===== config.mk =====
export PLATFORM = ihp-sg13g2
export DESIGN_NAME = sifh_zoom_ctrl
export DESIGN_NICKNAME = d
export VERILOG_FILES = /design/src/rtl/sifh_zoom_ctrl.sv
export SDC_FILE = /design/constraint.sdc
export NUM_CORES = 1
export LEC_CHECK = 0
export BUFFER_PORTS_ARGS = -buffer_cell sg13g2_buf_4
export CORE_MARGIN = 24
export CORE_UTILIZATION = 55
export DETAILED_ROUTE_END_ITERATION = 7
export MAX_ROUTING_LAYER = Metal4
export PLACE_DENSITY = 0.74
export SYNTH_ARGS = -nofsm -noshare
export SYNTH_HDL_FRONTEND = slang
export SYNTH_SLANG_ARGS = --single-unit

===== constraint.sdc =====
create_clock -name clk -period 5.88 [get_ports clk]
set_clock_uncertainty 0.05 [all_clocks]
set_input_delay 0.588 -clock clk [delete_from_list [all_inputs] [get_ports clk]]
set_output_delay 0.588 -clock clk [all_outputs]
set_load 0.05 [all_outputs]

===== src/rtl/sifh_zoom_ctrl.sv =====
// Coarse-to-fine zoom controller for a TDC histogrammer: each pass narrows the
// time window around the previous peak until the bin width reaches one TDC code.
module sifh_zoom_ctrl #(
   parameter int NP = 16,
   parameter int NB = 4,
   parameter int ZS = 4,
   parameter int SW = $clog2(NP + 1)
) (
   input  logic          clk,
   input  logic          rst_n,
   input  logic          start,
   output logic          win_valid,
   input  logic          win_ready,
   output logic [NP-1:0] win_base,
   output logic [NP-1:0] win_hi,
   output logic [SW-1:0] win_shift,
   input  logic          peak_valid,
   input  logic [NB-1:0] peak_bin,
   input  logic          peak_none,
   output logic          busy,
   output logic          res_valid,
   output logic [NP-1:0] res_tof,
   output logic          res_err,
   output logic [SW-1:0] res_passes
);

   typedef enum logic [2:0] {IDLE, ISSUE, WAIT, CALC, DONE} state_t;

   state_t              state, state_nx;
   logic [NP-1:0]       base;
   logic [SW-1:0]       shift;
   logic [SW-1:0]       passes;
   logic [NB-1:0]       pk_bin;
   logic                pk_none;

   logic [NP:0]         span;
   logic [NP:0]         hi_full;
   logic [SW-1:0]       s_nx;
   logic [NP+1:0]       half_bin;
   logic signed [NP+1:0] center;
   logic signed [NP+1:0] half_nx;
   logic signed [NP+1:0] b_raw;

   // Slide a window of 2^(s+NB) codes so it lies entirely inside 0..2^NP-1.
   function automatic logic [NP-1:0] clamp_base(input logic signed [NP+1:0] b,
                                                input logic [SW-1:0]        s);
      logic signed [NP+1:0] maxb;
      maxb = signed'(((NP+2)'(1) << NP) - ((NP+2)'(1) << (s + NB)));
      if (b < 0)
         return '0;
      else if (b > maxb)
         return NP'(maxb);
      else
         return NP'(b);
   endfunction

   assign span    = (NP+1)'(1) << (shift + NB);
   assign hi_full = {1'b0, base} + span - (NP+1)'(1);

   // Next window is centred on the middle of the peak bin, ZS octaves finer.
   always_comb begin
      s_nx     = (shift > SW'(ZS)) ? shift - SW'(ZS) : '0;
      half_bin = (shift == '0) ? '0 : ((NP+2)'(1) << (shift - SW'(1)));
      center   = signed'({2'b00, base} + ({{(NP+2-NB){1'b0}}, pk_bin} << shift) + half_bin);
      half_nx  = signed'((NP+2)'(1) << (s_nx + NB - 1));
      b_raw    = center - half_nx;
   end

   always_comb begin
      state_nx  = state;
      win_valid = 1'b0;
      win_base  = '0;
      win_hi    = '0;
      win_shift = '0;
      busy      = (state != IDLE);
      res_valid = 1'b0;
      case (state)
         IDLE:  if (start) state_nx = ISSUE;
         ISSUE: begin
            win_valid = 1'b1;
            win_base  = base;
            win_hi    = hi_full[NP-1:0];
            win_shift = shift;
            if (win_ready) state_nx = WAIT;
         end
         WAIT:  if (peak_valid) state_nx = CALC;
         CALC:  state_nx = (pk_none || shift == '0) ? DONE : ISSUE;
         DONE: begin
            res_valid = 1'b1;
            state_nx  = IDLE;
         end
         default: state_nx = IDLE;
      endcase
   end

   always_ff @(posedge clk or negedge rst_n) begin
      if (!rst_n) begin
         state      <= IDLE;
         base       <= '0;
         shift      <= '0;
         passes     <= '0;
         pk_bin     <= '0;
         pk_none    <= 1'b0;
         res_tof    <= '0;
         res_err    <= 1'b0;
         res_passes <= '0;
      end else begin
         state <= state_nx;
         case (state)
            IDLE: if (start) begin
               base   <= '0;
               shift  <= SW'(NP - NB);
               passes <= '0;
            end
            ISSUE: if (win_ready) passes <= passes + SW'(1);
            WAIT: if (peak_valid) begin
               pk_bin  <= peak_bin;
               pk_none <= peak_none;
            end
            CALC: begin
               if (pk_none) begin
                  res_tof    <= '0;
                  res_err    <= 1'b1;
                  res_passes <= passes;
               end else if (shift == '0) begin
                  res_tof    <= base + NP'(pk_bin);
                  res_err    <= 1'b0;
                  res_passes <= passes;
               end else begin
                  base  <= clamp_base(b_raw, s_nx);
                  shift <= s_nx;
               end
            end
            default: ;
         endcase
      end
   end

endmodule


===== ihp-sg13g2_excerpts/config.mk =====
# Some lines of ihp-sg13g2/config.mk
# A value set with ?= is a default, which the design's own settings replace.
export DONT_USE_CELLS += \
sg13g2_lgcp_1 \
sg13g2_sighold \
sg13g2_slgcp_1 \
sg13g2_dfrbp_2
export IO_PLACER_V ?= Metal2
export IO_PLACER_H ?= Metal3
export CORE_MARGIN ?= 17.5
export PLACE_DENSITY ?= 0.65
export MIN_ROUTING_LAYER    ?= Metal2
export MAX_ROUTING_LAYER    ?= Metal5

===== ihp-sg13g2_excerpts/tech.lef =====
# Some lines of ihp-sg13g2/lef/sg13g2_tech.lef
LAYER Metal1
  TYPE ROUTING ;
  DIRECTION HORIZONTAL ;
  PITCH 0.42 ;
  WIDTH 0.16 ;
END Metal1
LAYER Metal2
  TYPE ROUTING ;
  DIRECTION VERTICAL ;
  PITCH 0.48 ;
  WIDTH 0.20 ;
END Metal2
LAYER Metal3
  TYPE ROUTING ;
  DIRECTION HORIZONTAL ;
  PITCH 0.42 ;
  WIDTH 0.20 ;
END Metal3
LAYER Metal4
  TYPE ROUTING ;
  DIRECTION VERTICAL ;
  PITCH 0.48 ;
  WIDTH 0.20 ;
END Metal4
LAYER Metal5
  TYPE ROUTING ;
  DIRECTION HORIZONTAL ;
  PITCH 0.42 ;
  WIDTH 0.20 ;
END Metal5
# Some lines of ihp-sg13g2/lef/sg13g2_stdcell.lef
SITE CoreSite
  CLASS CORE ;
  SIZE 0.48 BY 3.78 ;
END CoreSite

===== ihp-sg13g2_excerpts/setRC.tcl =====
# Some lines of ihp-sg13g2/setRC.tcl
# kohm/um and pF/um, for estimates until the routed wires are extracted.
set_layer_rc -layer Metal2 -resistance 2.53519E-03 -capacitance 1.69121E-04
set_layer_rc -layer Metal3 -resistance 1.54329E-03 -capacitance 1.82832E-04
set_layer_rc -layer Metal4 -resistance 6.31424E-04 -capacitance 1.66454E-04
set_layer_rc -layer Metal5 -resistance 6.84051E-04 -capacitance 8.57431E-05
set_wire_rc -signal -resistance 2.07259E-03 -capacitance 1.73072E-04
set_wire_rc -clock -resistance 2.48603E-03 -capacitance 1.44812E-04

===== ihp-sg13g2_excerpts/cells.lib =====
/* Excerpt of the cell library that the flow read, with its values unchanged. It holds, for a
   selection of cell families, the type with the most total area after synthesis (run 1). Some cells
   of the worst setup path after synthesis (run 1) are included. Delay tables are given for some
   arcs of that path, cut to the rows and columns near its slews and loads. Where several tables fit
   an arc's edges, the slowest sets its delay; tables that set no delay on this path are left out.
   Everything else is left out. */
/* ihp-sg13g2/lib/sg13g2_stdcell_typ_1p20V_25C.lib */
library (sg13g2_stdcell_typ_1p20V_25C) {
  delay_model : table_lookup;
  capacitive_load_unit (1,pf);
  leakage_power_unit : "1pW";
  time_unit : "1ns";
  voltage_unit : "1V";
  input_threshold_pct_fall : 50;
  input_threshold_pct_rise : 50;
  nom_temperature : 25;
  nom_voltage : 1.2;
  output_threshold_pct_fall : 50;
  output_threshold_pct_rise : 50;
  slew_lower_threshold_pct_fall : 20;
  slew_lower_threshold_pct_rise : 20;
  slew_upper_threshold_pct_fall : 80;
  slew_upper_threshold_pct_rise : 80;
  operating_conditions (sg13g2_stdcell_typ_1p20V_25C) {
    process : 1;
    temperature : 25;
    voltage : 1.2;
  }
  lu_table_template (TIMING_DELAY_7x7ds1) {
    variable_1 : input_net_transition;
    variable_2 : total_output_net_capacitance;
  }
  cell (sg13g2_a22oi_1) {
    area : 10.8486;
    pin (Y) {
      direction : "output";
      function : "!((A1*A2)+(B1*B2))";
      timing () {
        related_pin : "A2";
        timing_sense : negative_unate;
        timing_type : combinational;
        when : "(A1 * B1)";
        cell_fall (TIMING_DELAY_7x7ds1) {
          index_1 ("0.0186, 0.0966");
          index_2 ("0.001, 0.0234, 0.039");
          values ( \
            "0.0483823, 0.143352, 0.207556", \
            "0.0785711, 0.180684, 0.24529" \
          );
        }
      }
    }
    pin (A1) {
      direction : "input";
      capacitance : 0.00310361;
    }
    pin (A2) {
      direction : "input";
      capacitance : 0.00309569;
    }
    pin (B1) {
      direction : "input";
      capacitance : 0.00303787;
    }
    pin (B2) {
      direction : "input";
      capacitance : 0.00301539;
    }
  }
  cell (sg13g2_buf_1) {
    area : 7.2576;
    pin (X) {
      direction : "output";
      function : "A";
      timing () {
        related_pin : "A";
        timing_sense : positive_unate;
        timing_type : combinational;
        cell_rise (TIMING_DELAY_7x7ds1) {
          index_1 ("0.0186, 0.0966, 0.174");
          index_2 ("0.001, 0.0234, 0.039");
          values ( \
            "0.0497009, 0.115315, 0.158891", \
            "0.0829743, 0.149228, 0.192875", \
            "0.103788, 0.170779, 0.214343" \
          );
        }
      }
    }
    pin (A) {
      direction : "input";
      capacitance : 0.00226339;
    }
  }
  cell (sg13g2_dfrbpq_1) {
    area : 48.9888;
    cell_leakage_power : 510.516;
    pin (Q) {
      direction : "output";
      function : "IQ";
      timing () {
        related_pin : "CLK";
        timing_sense : non_unate;
        timing_type : rising_edge;
        cell_fall (TIMING_DELAY_7x7ds1) {
          index_1 ("0.0186, 0.0966");
          index_2 ("0.001, 0.0234");
          values ( \
            "0.154285, 0.209118", \
            "0.191894, 0.246853" \
          );
        }
      }
    }
    pin (CLK) {
      direction : "input";
      capacitance : 0.00276968;
    }
    pin (D) {
      direction : "input";
      capacitance : 0.00141962;
    }
    pin (RESET_B) {
      direction : "input";
      capacitance : 0.00508666;
    }
    ff (IQ,IQN) {
      clear : "RESET_B'";
      clocked_on : "CLK";
      next_state : "D";
    }
  }
  cell (sg13g2_nand2_1) {
    area : 7.2576;
    cell_leakage_power : 81.2456;
    pin (Y) {
      direction : "output";
      function : "!(A*B)";
    }
    pin (A) {
      direction : "input";
      capacitance : 0.00288593;
    }
    pin (B) {
      direction : "input";
      capacitance : 0.00297812;
    }
  }
  cell (sg13g2_nand3_1) {
    area : 9.072;
    pin (Y) {
      direction : "output";
      function : "!(A*B*C)";
      timing () {
        related_pin : "A";
        timing_sense : negative_unate;
        timing_type : combinational;
        cell_fall (TIMING_DELAY_7x7ds1) {
          index_1 ("0.0186, 0.0966");
          index_2 ("0.001, 0.0234, 0.039");
          values ( \
            "0.0439296, 0.180243, 0.273306", \
            "0.0694206, 0.217081, 0.310674" \
          );
        }
      }
    }
    pin (A) {
      direction : "input";
      capacitance : 0.00287977;
    }
    pin (B) {
      direction : "input";
      capacitance : 0.00300949;
    }
    pin (C) {
      direction : "input";
      capacitance : 0.00297917;
    }
  }
  cell (sg13g2_nor2_1) {
    area : 7.2576;
    cell_leakage_power : 82.9235;
    pin (Y) {
      direction : "output";
      function : "!(A+B)";
      timing () {
        related_pin : "B";
        timing_sense : negative_unate;
        timing_type : combinational;
        cell_rise (TIMING_DELAY_7x7ds1) {
          index_1 ("0.0186, 0.0966");
          index_2 ("0.001, 0.0234, 0.039, 0.0648, 0.108");
          values ( \
            "0.0354437, 0.167884, 0.257977, 0.406183, 0.654438", \
            "0.0583183, 0.203188, 0.293381, 0.442158, 0.690831" \
          );
        }
      }
    }
    pin (A) {
      direction : "input";
      capacitance : 0.00304068;
    }
    pin (B) {
      direction : "input";
      capacitance : 0.00291906;
    }
  }
  cell (sg13g2_o21ai_1) {
    area : 9.072;
    pin (Y) {
      direction : "output";
      function : "!((A1+A2)*B1)";
      timing () {
        related_pin : "A2";
        timing_sense : negative_unate;
        timing_type : combinational;
        cell_rise (TIMING_DELAY_7x7ds1) {
          index_1 ("0.0186, 0.0966, 0.174");
          index_2 ("0.001, 0.0234");
          values ( \
            "0.0584838, 0.216364", \
            "0.0878974, 0.251992", \
            "0.108542, 0.286795" \
          );
        }
      }
    }
    pin (A1) {
      direction : "input";
      capacitance : 0.00337155;
    }
    pin (A2) {
      direction : "input";
      capacitance : 0.0033406;
    }
    pin (B1) {
      direction : "input";
      capacitance : 0.00320963;
    }
  }
  cell (sg13g2_or2_1) {
    area : 9.072;
    pin (X) {
      direction : "output";
      function : "(A+B)";
      timing () {
        related_pin : "A";
        timing_sense : positive_unate;
        timing_type : combinational;
        cell_fall (TIMING_DELAY_7x7ds1) {
          index_1 ("0.0186, 0.0966, 0.174, 0.3294");
          index_2 ("0.001, 0.0234");
          values ( \
            "0.0927283, 0.157376", \
            "0.122088, 0.187558", \
            "0.142595, 0.209748", \
            "0.172335, 0.242905" \
          );
        }
      }
    }
    pin (A) {
      direction : "input";
      capacitance : 0.00246875;
    }
    pin (B) {
      direction : "input";
      capacitance : 0.00229712;
    }
  }
  cell (sg13g2_xnor2_1) {
    area : 14.5152;
    cell_leakage_power : 194.767;
    pin (Y) {
      direction : "output";
      function : "!(A^B)";
    }
    pin (A) {
      direction : "input";
      capacitance : 0.00562179;
    }
    pin (B) {
      direction : "input";
      capacitance : 0.00508831;
    }
  }
}

## Yosys cells after proc, flatten, opt, wreduce, memory -nomap -nowiden

Cells that the tools add are included.

| storage, ports and cells | value |
|---|---|
| flip-flop bits (word level) | 56 |
| output and inout port bits | 62 |

| operators by class | value |
|---|---|
| $add $sub $neg | 13 |
| $lt $le $gt $ge | 3 |
| equal/unequal tests | 9 |
| shifts and indexed selects | 5 |
| mux-type cells | 31 |
| reductions and logical operators | 12 |

Operator list:

| operator | number |
|---|---|
| 16-bit two-way mux | 9 |
| 5-bit two-way mux | 9 |
| 16-bit case mux with 2 select lines | 1 |
| 1-bit by 32-bit << shifter with 18-bit output, first input constant | 1 |
| 32-bit by 1-bit subtractor with 32-bit output, second input constant | 1 |
| 5-bit case mux with 2 select lines | 2 |
| 16-bit by 18-bit adder with 18-bit output | 1 |
| 18-bit adder | 1 |
| 18-bit > comparator | 1 |
| 18-bit by 1-bit less-than comparator with 1-bit output, second input constant | 1 |
| 18-bit two-way mux | 1 |
| 1-bit by 5-bit << shifter with 18-bit output, first input constant | 1 |
| 1-bit by 6-bit << shifter with 18-bit output, first input constant | 1 |
| 4-bit by 5-bit << shifter with 18-bit output | 1 |
| 18-bit subtractor | 1 |
| 18-bit subtractor, first input constant | 1 |
| 16-bit adder | 1 |
| 16-bit by 4-bit adder with 16-bit output | 1 |
| 1-bit by 6-bit << shifter with 16-bit output, first input constant | 1 |
| 16-bit by 1-bit subtractor with 16-bit output, second input constant | 1 |
| 5-bit by 3-bit adder with 6-bit output, second input constant | 2 |
| 3-bit two-way mux | 4 |
| 3-bit case mux with 4 select lines | 1 |
| 2-bit inequality test, second input constant | 5 |
| 16 further kinds | 24 |

## Depth between registers and ports, before layout

Gate-level depths: netlist (run 1).

| logic depth | value |
|---|---|
| word-level depth | 12 |
| depth in mapped cells | 23 |
| gate-level depth less buffers | 15 |

## Worst setup path before layout (run 1)

OpenSTA, ideal clock, no wires.

| timing path | value |
|---|---|
| path type | reg2out |
| from | register base[1] |
| to | output port win_hi[15] |
| data arrival time | 2417 ps |
| data required time | 5242 ps |
| slack | 2825 ps |
| stages on the path, launching flop included | 21 |
| cells stage by stage | dfrbpq_1 > buf_1 > buf_1 > or2_1 > buf_1 > or3_1 > buf_1 > nor2_1 > nand3_1 > or4_1 > a21oi_1 > a21oi_1 > a22oi_1 > buf_1 > a21oi_1 > o21ai_1 > a22oi_1 > a21oi_1 > nor4_1 > xnor2_1 > nor2_1 |

| on the way | value |
|---|---|
| longest elaborated chain between the ends | 3 |

RTL lines:

| what | RTL line | text |
|---|---|---|
| from (decl) | 30 | `logic [NP-1:0] base;` |
| from (signal assigned) | 130 | `base <= clamp_base(b_raw, s_nx);` |
| 16-bit adder | 58 | `assign hi_full = {1'b0, base} + span - (NP+1)'(1);` |
| 16-bit by 1-bit subtractor with 16-bit output | 58 |  |
| 16-bit two-way mux | 77 | `case (state)` |
| to (decl) | 15 | `output logic [NP-1:0] win_hi,` |

Every way passes these cells.

## Worst setup path in the final report (run 1)

| timing path | value |
|---|---|
| from | register shift[0] |
| to | register base[4] |

| on the way | value |
|---|---|
| longest elaborated chain between the ends | 12 |

RTL lines:

| what | RTL line | text |
|---|---|---|
| from (decl) | 31 | `logic [SW-1:0] shift;` |
| from (signal assigned) | 112 | `shift <= SW'(NP - NB);` |
| from (signal assigned) | 131 | `shift <= s_nx;` |
| 5-bit by 3-bit subtractor with 5-bit output or 5-bit by 3-bit > comparator with 1-bit output (tied branches) | 62 | `s_nx = (shift > SW'(ZS)) ? shift - SW'(ZS) : '0;` |
| 5-bit two-way mux | 62 |  |
| 5-bit by 3-bit adder with 6-bit output | 48, 65 |  |
| 32-bit by 1-bit subtractor with 32-bit output | 65 | `half_nx = signed'((NP+2)'(1) << (s_nx + NB - 1));` |
| 1-bit by 32-bit << shifter with 18-bit output | 65 |  |
| 18-bit subtractor | 66 | `b_raw = center - half_nx;` |
| 18-bit > comparator | 51 | `else if (b > maxb)` |
| 16-bit two-way mux | 51 |  |
| 16-bit two-way mux | 49 | `if (b < 0)` |
| 16-bit two-way mux | 125 | `end else if (shift == '0) begin` |
| 16-bit two-way mux | 121 | `if (pk_none) begin` |
| 16-bit case mux with 2 select lines | 109 | `case (state)` |

Several ways; a longest one is shown, not always the timed one. The select of a mux whose other input is x is not followed.
A chain may end at the register's enable or synchronous reset.

## Use of the excerpt's cells after synthesis (run 1)

Cells by type:

| cell | number | total area (um^2) |
|---|---|---|
| dfrbpq_1 | 56 | 2743.4 |
| xnor2_1 | 81 | 1175.7 |
| nand2_1 | 121 | 878.2 |
| nor2_1 | 119 | 863.7 |
| o21ai_1 | 94 | 852.8 |
| nand3_1 | 60 | 544.3 |
| buf_1 | 68 | 493.5 |
| a22oi_1 | 29 | 314.6 |
| or2_1 | 22 | 199.6 |
| other types (35) | 508 | 6045.6 |
| total | 1158 | 14111.3 |

## Cell delays on the worst setup path before layout (run 1)

OpenSTA, ideal clock, no wires.

| launch | value |
|---|---|
| path type | reg2out |
| clock arrival at the launching flip-flop | 0.0000 ns |

Arc by arc:

| cell | arc | edge in and out | input slew (ns) | fanout | load (pF) | arc delay (ns) | output arrival (ns) |
|---|---|---|---|---|---|---|---|
| dfrbpq_1 | CLK to Q | rise to fall | 0.0000 | 1 | 0.0022 | 0.1483 | 0.1483 |
| buf_1 | A to X | fall to fall | 0.0180 | 6 | 0.0160 | 0.0894 | 0.2377 |
| buf_1 | A to X | fall to fall | 0.0581 | 10 | 0.0302 | 0.1405 | 0.3782 |
| or2_1 | A to X | fall to fall | 0.1003 | 1 | 0.0022 | 0.1267 | 0.5048 |
| buf_1 | A to X | fall to fall | 0.0274 | 4 | 0.0136 | 0.0874 | 0.5923 |
| or3_1 | C to X | fall to fall | 0.0512 | 1 | 0.0022 | 0.1288 | 0.7210 |
| buf_1 | A to X | fall to fall | 0.0328 | 5 | 0.0151 | 0.0935 | 0.8146 |
| nor2_1 | B to Y | fall to rise | 0.0557 | 3 | 0.0085 | 0.0924 | 0.9070 |
| nand3_1 | A to Y | rise to fall | 0.0929 | 2 | 0.0056 | 0.0983 | 1.0053 |
| or4_1 | B to X | fall to fall | 0.0816 | 1 | 0.0030 | 0.2105 | 1.2158 |
| a21oi_1 | A2 to Y | fall to rise | 0.0422 | 1 | 0.0030 | 0.0750 | 1.2908 |
| a21oi_1 | B1 to Y | rise to fall | 0.0679 | 3 | 0.0118 | 0.0684 | 1.3593 |
| a22oi_1 | A1 to Y | fall to rise | 0.0885 | 1 | 0.0023 | 0.0870 | 1.4463 |
| buf_1 | A to X | rise to rise | 0.0679 | 5 | 0.0158 | 0.1144 | 1.5606 |
| a21oi_1 | A2 to Y | rise to fall | 0.0744 | 1 | 0.0032 | 0.0740 | 1.6347 |
| o21ai_1 | A2 to Y | fall to rise | 0.0562 | 1 | 0.0032 | 0.0881 | 1.7227 |
| a22oi_1 | A2 to Y | rise to fall | 0.0731 | 3 | 0.0112 | 0.1150 | 1.8378 |
| a21oi_1 | B1 to Y | fall to rise | 0.1141 | 1 | 0.0030 | 0.0882 | 1.9259 |
| nor4_1 | B to Y | rise to fall | 0.0677 | 1 | 0.0056 | 0.0636 | 1.9895 |
| xnor2_1 | A to Y | fall to fall | 0.0456 | 1 | 0.0028 | 0.0915 | 2.0810 |
| nor2_1 | B to Y | fall to rise | 0.0511 | 1 | 0.0500 | 0.3360 | 2.4170 |

| at the end point | value |
|---|---|
| data arrival time | 2.4170 ns |
| data required time | 5.2420 ns |
| slack | 2.8250 ns |

==> results by group, run 1 <==
STA
  • Worst path setup slack after routing: ~1.8 ns
  • Count of final setup violators: 0
  • Setup TNS after final layout: 0 ns
  • Number of max-fanout violations in the final report: 0
  • Slew @ Worst Pin: between 0.4 and 0.5 ns
  • Max-Slew Margin vs Limit: between 80 and 90%
  • RSZ-0062 raised after global routing: false
  • Final critical-path required period: between 4 and 5 ns
  • Total count of hold-check failures in the final report: 0
  • Slew Limit Fails: 0
  • Share of the cycle needed by the critical path after routing: between 70 and 80%
  • Maximum achievable frequency: around 240 MHz

GRT
  • Gr ovfl total: 0
  • Initial antenna violation count: 0
  • Wire length of the first global-routing pass: around 53,000 um
  • Largest net degree at the start of global routing: 9
  • Number of global-route vias before repair: between 8,000 and 9,000
  • Total Routing Usage GR: roughly 15%

Place
  • Cell Area, Placed: approximately 0.014 mm2
  • Routability congestion estimate from global placement: approximately 0.7
  • HPWL after detailed placement: 28,400 um
  • Pre-CTS setup slack: approximately 1.9 ns
  • Number of placed cells counting well taps: 1,196
  • Number of buffers added on ports: 71

Clocking
  • Clock latency on the worst-skew pair: around 0.18 ns
  • CTS tree: done
  • Number of clock buffers inserted by TritonCTS: 9
  • Number of hold buffers added after CTS: 0
  • Clock root buffer master: sg13g2_buf_8
  • Number of setup buffers added after CTS: 0
  • Number of buffers on the longest clock path: 2
  • Clock sinks: 56
  • H-Tree Depth: 3
  • Number of gates resized after cts: 0
  • Register clock-pin slew on the reported worst setup and hold paths: roughly 0.03 ns

Routing
  • Vias per std cell: 6.87
  • DR iter-0 viols: roughly 700
  • DRT Wirelength: around 35,000 um
  • Final ANT Viol Nets: 0
  • Average wire per standard cell: 28.7 um
  • Detailed-route DRC error count: 0
  • DRT Pass-1 Iters: 5
  • Total via count in the routed design: 8,278

Synth
  • Cells after synthesis: between 1,000 and 1,500
  • Distinct cells, synth: 44
  • Cell area after synthesis: approximately 0.014 mm2
  • Synth top area cells: sg13g2_dfrbpq_1 19%, sg13g2_xnor2_1 8.3%, sg13g2_nand2_1 6.2%
  • Mean instance size in the synthesized netlist: 12.2 um2
  • Share of the synthesized area in the top cell type: about a fifth
  • Syn. warnings: 1
  • Synth Register Bits: 56
  • Cell accounting for the most synthesized area: sg13g2_dfrbpq_1
  • Synthesized net count: between 1,000 and 1,500
  • Seq/Total Area, Yosys: 19.4%

Die
  • Vertical die dimension: around 210 um
  • Number of placed I/O pins: 72
  • Chip width: ~210 um
  • Floorplan core area: about 0.025 mm2
  • Total die area: 0.0433 mm2
  • Count of standard-cell rows: a little over 40
  • Initial cell density of the core: between 50 and 60%
  • Number of tap instances: 0

Worst setup path
  • Endpoint of the worst-slack reg-to-reg timing path: base[4]
  • Worst setup startpoint: shift[0]
  • Critical-path maximum fanout: 8
  • Critical setup path kind: reg -> reg
  • Required time worst endpoint: around 6 ns
  • Kind of start point of the critical path: flop
  • Critical Path End Type: flop
  • Arrival time worst endpoint: approximately 4.1 ns
  • Number of cells traversed by the worst register-to-register path: 18
  • Startpoint of the lowest-slack register-to-register path: shift[0]
  • Reg-to-reg setup timing slack: roughly 1.8 ns
  • CP endpoint: base[4]

Cells and area
  • Number of fill cells in the layout: ~1,400
  • Non-filler instance count after layout: 1,205
  • Area delta synth->final: 3.23%
  • Diodes inserted: 0
  • Fraction of final layout cells sized beyond drive strength 1: 9.46%
  • Net count, final: between 1,000 and 1,500
  • Finished Cell Area: between 0.01 and 0.015 mm2

Status
  • Result of the run: complete, no violations

Min path
  • Worst hold path class: reg -> reg

Flow run
  • MaxCap Viol Count: 0
==> worst min path at each step <==
stage	from	endpoint	slack [ns]	cells after the start
after floorplan	state[2]	state[1]	0.21	1
after detailed placement	res_tof[9]	res_tof[9]	0.23	2
after global placement	res_tof[8]	res_tof[8]	0.22	2
final	res_tof[8]	res_tof[8]	0.23	2
after CTS	res_tof[9]	res_tof[9]	0.24	2
after global routing	res_tof[14]	res_tof[14]	0.25	2
==> Yosys cell counts <==
cell type,instances
sg13g2_mux2_1,25
sg13g2_nor4_1,16
sg13g2_nand3_1,60
sg13g2_a21oi_2,2
sg13g2_mux2_2,4
sg13g2_nand2_1,121
sg13g2_nor3_1,30
sg13g2_nand3b_1,8
sg13g2_nor3_2,7
sg13g2_nor4_2,2
sg13g2_xnor2_1,81
sg13g2_and4_1,7
sg13g2_o21ai_1,94
sg13g2_nand4_1,6
sg13g2_or3_1,8
sg13g2_buf_2,21
sg13g2_and2_1,46
sg13g2_or2_1,22
sg13g2_nor2b_1,17
sg13g2_a21oi_1,75
sg13g2_inv_2,2
sg13g2_buf_4,14
sg13g2_nor2_2,2
sg13g2_buf_8,18
sg13g2_inv_1,38
sg13g2_or2_2,2
sg13g2_or4_2,5
sg13g2_a21o_2,1
sg13g2_a21o_1,33
sg13g2_buf_16,3
sg13g2_mux4_1,1
sg13g2_a221oi_1,30
sg13g2_or4_1,17
sg13g2_xor2_1,19
sg13g2_a22oi_1,29
sg13g2_and3_1,15
sg13g2_and4_2,1
sg13g2_or3_2,1
sg13g2_nand2b_1,27
sg13g2_buf_1,68
sg13g2_nand2_2,2
sg13g2_nor2_1,119
sg13g2_dfrbpq_1,56
sg13g2_nor2b_2,3
==> critical path, cell delays in order, from the launching register on <==
cell             delay [ns]
sg13g2_dfrbpq_1        0.27
sg13g2_buf_1           0.21
sg13g2_and2_1          0.22
sg13g2_buf_1           0.20
sg13g2_nand2_2         0.15
sg13g2_xnor2_1         0.16
sg13g2_a21oi_1         0.23
sg13g2_and3_1          0.14
sg13g2_nor4_1          0.24
sg13g2_a21o_1          0.27
sg13g2_nand2_1         0.12
sg13g2_a221oi_1        0.43
sg13g2_mux2_1          0.26
sg13g2_xor2_1          0.28
sg13g2_a21o_1          0.26
sg13g2_nor3_2          0.09
sg13g2_buf_1           0.15
sg13g2_or4_1           0.23
sg13g2_nand3b_1        0.05
==> state kept, by name, summed over array words and instances (netlist names) <==
name	cells
passes	5
pk_none	1
res_passes	5
res_tof	16
base	16
state	3
shift	5
pk_bin	4
res_err	1
==> stage by stage <==
stage / hold WS [ns] / utilization (%)
6_report: 0.231 / 58.8
5_1_grt: 0.246 / 58.8
4_1_cts: 0.237 / 58.8
3_5_place_dp: 0.228 / 58.0
3_3_place_gp: 0.225 / 58.0
2_1_floorplan: 0.212 / -
==> kinds of logic after synthesis <==
kind of cell           share of synthesized area, %
AND/OR/NAND/NOR                                34.9
AO/OA/AOI/OAI                                  19.5
buffers and inverters                          11.8
XOR/XNOR                                       10.3
flip-flops                                     19.4
multiplexers                                   4.05
==> layout by cell type, fill, tap and decap left out, types with 2 or more instances in the layout <==
| cell | count |
|---|---|
| sg13g2_xnor2_1 | 81 |
| sg13g2_nand4_1 | 6 |
| sg13g2_or4_2 | 5 |
| sg13g2_nor2_2 | 2 |
| sg13g2_nand3_1 | 60 |
| sg13g2_or3_1 | 8 |
| sg13g2_nand3b_1 | 8 |
| sg13g2_nor2b_1 | 17 |
| sg13g2_buf_1 | 91 |
| sg13g2_and4_1 | 7 |
| sg13g2_dfrbpq_1 | 56 |
| sg13g2_inv_1 | 38 |
| sg13g2_nor2_1 | 119 |
| sg13g2_nor3_1 | 30 |
| sg13g2_and3_1 | 15 |
| sg13g2_o21ai_1 | 94 |
| sg13g2_nand2_2 | 2 |
| sg13g2_or2_2 | 2 |
| sg13g2_nand2_1 | 121 |
| sg13g2_nor4_2 | 2 |
| sg13g2_buf_4 | 71 |
| sg13g2_buf_8 | 9 |
| sg13g2_or4_1 | 17 |
| sg13g2_a221oi_1 | 30 |
| sg13g2_a21o_1 | 33 |
| sg13g2_nor4_1 | 16 |
| sg13g2_a21oi_2 | 2 |
| sg13g2_xor2_1 | 19 |
| sg13g2_nor2b_2 | 3 |
| sg13g2_nor3_2 | 7 |
| sg13g2_nand2b_1 | 27 |
| sg13g2_a21oi_1 | 75 |
| sg13g2_and2_1 | 46 |
| sg13g2_a22oi_1 | 29 |
| sg13g2_mux2_2 | 4 |
| sg13g2_mux2_1 | 25 |
| sg13g2_inv_2 | 2 |
| sg13g2_or2_1 | 22 |
==> layout make-up <==
class                      count  area (um2)  share of cell area, %
timing repair buffer         162        1690                   11.6
inverter                      40         221                   1.52
sequential                    56        2740                   18.8
multi-input combinational    938        9700                   66.6
clock buffer                   9         212                   1.46
==> layer usage <==
layer / vias to the layer above / track usage [%] / routed length [um]
Metal1: 4111 / - / -
Metal3: 334 / 18.3 / 16900
Metal5: - / - / 0
Metal2: 3833 / 24.1 / 15600
Metal4: 0 / 0.401 / 2040
Power of run 1 is left out: the tool's default activity adds up to more than one toggle a clock period on the data nets, which glitch-free logic cannot reach.
==> inputs of run 2 (changes only) <==
Clock period 5.88 ns to 4.1 ns, I/O delays scaled along.
==> run 2 against run 1 <==
Largest cell class unchanged. Via count rose by 0.69%. Global-route usage up 0.12 points. Register-to-register slack worse by 1.5 ns. Core utilization is 0.55 points higher. Worst hold slack improved by 0.0022 ns. Fmax is 7.8% higher.
==> results by group, run 2 (same netlist as run 1, synthesis figures left out) <==
Status
  • Result of the run: complete, no violations

Cells and area
  • Biggest registers after layout: base x16, res_tof x16
  • Finished Cell Area: between 0.01 and 0.015 mm2
  • Non-filler instance count after layout: approximately 1,200
  • Diodes inserted: 0
  • Number of fill cells in the layout: approximately 1,500
  • Fraction of final layout cells sized beyond drive strength 1: around a tenth
  • Leading cell type in the layout, fill and taps excluded: sg13g2_nand2_1
  • Net count, final: approximately 1,200
  • Area delta synth->final: 4.19%
  • Most used cells in the layout excluding fill and tap cells: 121 x sg13g2_nand2_1, 119 x sg13g2_nor2_1, 106 x sg13g2_buf_1

Routing
  • Vias per std cell: 6.82
  • Total via count in the routed design: 8,335
  • DR iter-0 viols: 611
  • DRT Pass-1 Iters: 5
  • Average wire per standard cell: roughly 28 um
  • DRT Wirelength: roughly 35,000 um
  • Final ANT Viol Nets: 0
  • Detailed-route DRC error count: 0

Place
  • HPWL after detailed placement: between 20,000 and 30,000 um
  • Pre-CTS setup slack: 0.0755 ns
  • Number of buffers added on ports: a little over 70
  • Number of placed cells counting well taps: ~1,200
  • Cell Area, Placed: around 0.014 mm2
  • Routability congestion estimate from global placement: approximately 0.66

Clocking
  • Clock root buffer master: sg13g2_buf_8
  • H-Tree Depth: 3
  • Number of hold buffers added after CTS: 0
  • Number of clock buffers inserted by TritonCTS: 9
  • Clock latency on the worst-skew pair: 0.19 ns
  • Clock sinks: 56
  • Register clock-pin slew on the reported worst setup and hold paths: around 0.04 ns
  • Number of buffers on the longest clock path: 2
  • CTS tree: done

Min path
  • Worst hold path class: reg -> reg

STA
  • Worst path setup slack after routing: approximately 0.27 ns
  • RSZ-0062 raised after global routing: false
  • Setup TNS after final layout: 0 ns
  • Max-Slew Margin vs Limit: 80.3%
  • Total count of hold-check failures in the final report: 0
  • Slew Limit Fails: 0
  • Final critical-path required period: 3.83 ns
  • Share of the cycle needed by the critical path after routing: 93.4%
  • Maximum achievable frequency: roughly 260 MHz
  • Count of final setup violators: 0
  • Number of max-fanout violations in the final report: 0
  • Slew @ Worst Pin: roughly 0.49 ns

Die
  • Number of tap instances: 0
  • Count of standard-cell rows: 41
  • Total die area: 0.0433 mm2
  • Vertical die dimension: about 210 um
  • Floorplan core area: 0.0248 mm2
  • Number of placed I/O pins: 72
  • Initial cell density of the core: roughly 57%
  • Chip width: 208 um

GRT
  • Number of global-route vias before repair: between 7,000 and 8,000
  • Gr ovfl total: 0
  • Initial antenna violation count: 0
  • Total Routing Usage GR: 14.7%
  • Largest net degree at the start of global routing: 9
  • Wire length of the first global-routing pass: 53,500 um

Worst setup path
  • Critical-path maximum fanout: 8
  • Critical Path End Type: flop
  • Critical setup path kind: reg -> reg
  • Arrival time worst endpoint: 3.84 ns
  • Required time worst endpoint: 4.12 ns
  • Kind of start point of the critical path: flop

Flow run
  • MaxCap Viol Count: 0
-- run 2: path summary, 6_finish.rpt --
check / cells past startpoint / startpoint / end / slack [ns]
max: 17 / shift[3] / base[0] / 0.27
min: 2 / res_tof[13] / res_tof[13] / 0.23
max reg2reg: 17 / shift[3] / base[0] / 0.27
min reg2reg: 2 / res_tof[13] / res_tof[13] / 0.23
max in group asynchronous: 5 / rst_n / res_tof[4] / 2.70
min in group asynchronous: 1 / rst_n / base[15] / 0.39
-- run 2: routing by layer --
layer / share of wire [%] / track usage (%) / vias to the layer above / wire [um]
Metal5: 0 / - / - / 0
Metal4: 5.5 / 0.288 / 0 / 1910
Metal3: 50 / 18.4 / 338 / 17200
Metal2: 45 / 24.5 / 3853 / 15500
Metal1: - / - / 4144 / -
-- run 2: through the flow --
step	hold WS [ns]	util [%]
2_1_floorplan	0.212	-
3_3_place_gp	0.224	58.2
3_5_place_dp	0.228	58.2
4_1_cts	0.238	59.1
5_1_grt	0.246	59.4
6_report	0.234	59.4
-- run 2: final cells by class --
class,count,area [um2],share of cell area [%]
clock buffers,9,212,1.44
inverters,40,221,1.51
multi-input cells,938,9700,66.0
flip-flops and latches,56,2740,18.7
repair buffers,180,1830,12.4
-- run 2: timing repair --
action / CTS / global route
hold endpoints to repair: 0 / 0
setup buffers: 0 / 9
setup endpoints to repair: 0 / 16
gates resized for setup: 0 / 1
-- run 2: worst max-delay path, stage by stage (launching register included) --
cell             delay [ns]
sg13g2_dfrbpq_1        0.27
sg13g2_buf_1           0.16
sg13g2_nor2b_1         0.28
sg13g2_nand2_2         0.18
sg13g2_o21ai_1         0.32
sg13g2_xnor2_1         0.24
sg13g2_xnor2_1         0.23
sg13g2_nor3_2          0.25
sg13g2_nand4_1         0.22
sg13g2_nor2_1          0.09
sg13g2_a221oi_1        0.20
sg13g2_mux2_1          0.19
sg13g2_xor2_1          0.18
sg13g2_a21o_1          0.20
sg13g2_buf_1           0.18
sg13g2_buf_1           0.20
sg13g2_nor4_1          0.09
sg13g2_or3_1           0.16
Power of run 2 is left out for the same reason.
==> inputs of run 3 (changes only) <==
==> constraint.sdc (replaced) <==
create_clock -name clk -period 4.7 [get_ports clk]
set_clock_uncertainty 0.05 [all_clocks]
set_input_delay 0.47 -clock clk [delete_from_list [all_inputs] [get_ports clk]]
set_output_delay 0.47 -clock clk [all_outputs]
set_load 0.1 [all_outputs]
==> run 3 against run 2 <==
Sequential share of layout area grew 0.20 points. Non-clock buffer count decreased by 21. Count of clock-buffer cells in the layout stayed put. Global-route usage hardly changed. Die area is the same. Via count fell by 0.88%. Largest cell class unchanged. Fmax decreased by 10%. First-iteration DRC count shrank 11%. Wire length up 0.59%. Highest routed layer unchanged.
==> results by group, run 3 (same netlist as run 1, synthesis figures left out) <==
Status
  • Result of the run: complete, no violations

Worst setup path
  • Crit path cell chain: buf_2 -> buf_1 -> and2_1 -> buf_1 -> nand4_1 -> o21ai_1 -> xnor2_1 -> xnor2_1 -> nor3_2 -> nand4_1 -> nor2_1 -> a221oi_1 -> mux2_1 -> xor2_1 -> nand2b_1 -> buf_1 -> buf_1 -> or4_2 -> nand3_1
  • Combined buffer and inverter count along the critical path: 5
  • Required time worst endpoint: between 4 and 5 ns
  • Critical-path maximum fanout: 8
  • Arrival time worst endpoint: 4.28 ns
  • Largest stage delay on the critical path: 0.44 ns
  • Most Frequent Cell on Critical Path: sg13g2_buf_1
  • Delay-heaviest family, CP: simple AND/OR/NAND/NOR gates
  • Kind of start point of the critical path: flop
  • Cell at the slowest stage of the critical path: sg13g2_a221oi_1
  • Critical Path End Type: flop
  • Critical setup path kind: reg -> reg

Clocking
  • Register clock-pin slew on the reported worst setup and hold paths: ~0.04 ns
  • CTS tree: done
  • Clock sinks: 56
  • Number of hold buffers added after CTS: 0
  • Number of clock buffers inserted by TritonCTS: 9
  • Number of buffers on the longest clock path: 2
  • Clock latency on the worst-skew pair: 0.18 ns
  • Clock root buffer master: sg13g2_buf_8
  • H-Tree Depth: 3
  • Number of gates resized after cts: 0
  • Number of setup buffers added after CTS: 0

Die
  • Floorplan core area: approximately 0.025 mm2
  • Initial cell density of the core: between 50 and 60%
  • Chip width: between 200 and 250 um
  • Total die area: ~0.043 mm2
  • Vertical die dimension: approximately 210 um
  • Count of standard-cell rows: ~40
  • Number of tap instances: 0
  • Number of placed I/O pins: between 70 and 80

STA
  • Worst path setup slack after routing: roughly 0.43 ns
  • Total count of hold-check failures in the final report: 0
  • RSZ-0062 raised after global routing: false
  • Count of final setup violators: 0
  • Maximum achievable frequency: approximately 230 MHz
  • Slew @ Worst Pin: about 0.51 ns
  • Setup TNS after final layout: 0 ns
  • Worst hold slack after final layout: roughly 0.23 ns
  • Slew Limit Fails: 0
  • Share of the cycle needed by the critical path after routing: 90.7%
  • Number of max-fanout violations in the final report: 0
  • Final critical-path required period: 4.27 ns
  • Max-Slew Margin vs Limit: between 70% and 80%

Cells and area
  • Number of fill cells in the layout: between 1,000 and 1,500
  • Fraction of final layout cells sized beyond drive strength 1: 9.57%
  • Most used cells in the layout excluding fill and tap cells: 121 x sg13g2_nand2_1, 119 x sg13g2_nor2_1, 94 x sg13g2_o21ai_1
  • Leading cell type in the layout, fill and taps excluded: sg13g2_nand2_1
  • Diodes inserted: 0
  • Area delta synth->final: 3.09%
  • Biggest registers after layout: base x16, res_tof x16
  • Net count, final: roughly 1,200
  • Non-filler instance count after layout: between 1,000 and 1,500

Place
  • Number of buffers added on ports: about 70
  • Number of placed cells counting well taps: roughly 1,200
  • HPWL after detailed placement: about 28,000 um
  • Pre-CTS setup slack: 0.577 ns
  • Routability congestion estimate from global placement: 0.665

Routing
  • Total via count in the routed design: between 8,000 and 9,000
  • Routed length on Metal4: around 1900 um
  • Average wire per standard cell: 29.0 um
  • DRT Wirelength: about 35,000 um
  • Wire length on Metal3: ~17,000 um
  • Vias per std cell: 6.87
  • Final ANT Viol Nets: 0
  • DRT Pass-1 Iters: 5
  • Metal2 wire length: approximately 16,000 um
  • Detailed-route DRC error count: 0
  • DR iter-0 viols: ~540

GRT
  • Gr ovfl total: 0
  • Metal4 capacity usage during global routing: less than 1%
  • Initial antenna violation count: 0
  • Metal2 track demand over resource: about a quarter
  • Largest net degree at the start of global routing: 9
  • Busiest grt layer: Metal2
  • Total Routing Usage GR: between 10% and 20%
  • Metal3 usage in global routing: ~18%
  • Wire length of the first global-routing pass: 53,300 um
  • Number of global-route vias before repair: between 8,000 and 9,000

Flow run
  • MaxCap Viol Count: 0

Min path
  • Worst hold path class: reg -> reg
[run 3: path summary, 6_finish.rpt]
path                                  start           to  slack [ns]  cells after the start
worst max register to register     shift[1]     base[13]        0.43                     19
worst min register to register  res_tof[11]  res_tof[11]        0.23                      2
min in group asynchronous             rst_n     base[12]        0.46                      1
max in group asynchronous             rst_n   res_tof[4]        3.56                      3
worst min-delay path            res_tof[11]  res_tof[11]        0.23                      2
worst max-delay path               shift[1]     base[13]        0.43                     19
[run 3: routing by layer]
layer / part of all wire [%] / up-vias
Metal2: 45 / 3875
Metal1: - / 4108
Metal3: 49 / 279
Metal5: 0 / -
Metal4: 5.4 / 0
[run 3: area by class of cell]
class	count	area (um2)	area share, %
multi-input combinational	938	9700	66.7
sequential	56	2740	18.9
timing repair buffer	159	1670	11.5
inverter	40	221	1.52
clock buffer	9	212	1.46
[run 3: metrics by stage]
step	utilization [%]	instance area [um2]
after floorplan	-	14100
after global placement	57.9	14300
after detailed placement	57.9	14300
after CTS	58.7	14500
after global routing	58.7	14500
final	58.7	14500
[run 3: worst reg2reg max path, stage by stage, from the launching register on]
cell	delay, ns
sg13g2_dfrbpq_1	0.26
sg13g2_buf_2	0.16
sg13g2_buf_1	0.19
sg13g2_and2_1	0.14
sg13g2_buf_1	0.23
sg13g2_nand4_1	0.16
sg13g2_o21ai_1	0.15
sg13g2_xnor2_1	0.22
sg13g2_xnor2_1	0.40
sg13g2_nor3_2	0.16
sg13g2_nand4_1	0.10
sg13g2_nor2_1	0.06
sg13g2_a221oi_1	0.44
sg13g2_mux2_1	0.27
sg13g2_xor2_1	0.30
sg13g2_nand2b_1	0.23
sg13g2_buf_1	0.18
sg13g2_buf_1	0.15
sg13g2_or4_2	0.27
sg13g2_nand3_1	0.05
Power of run 3 is left out for the same reason.
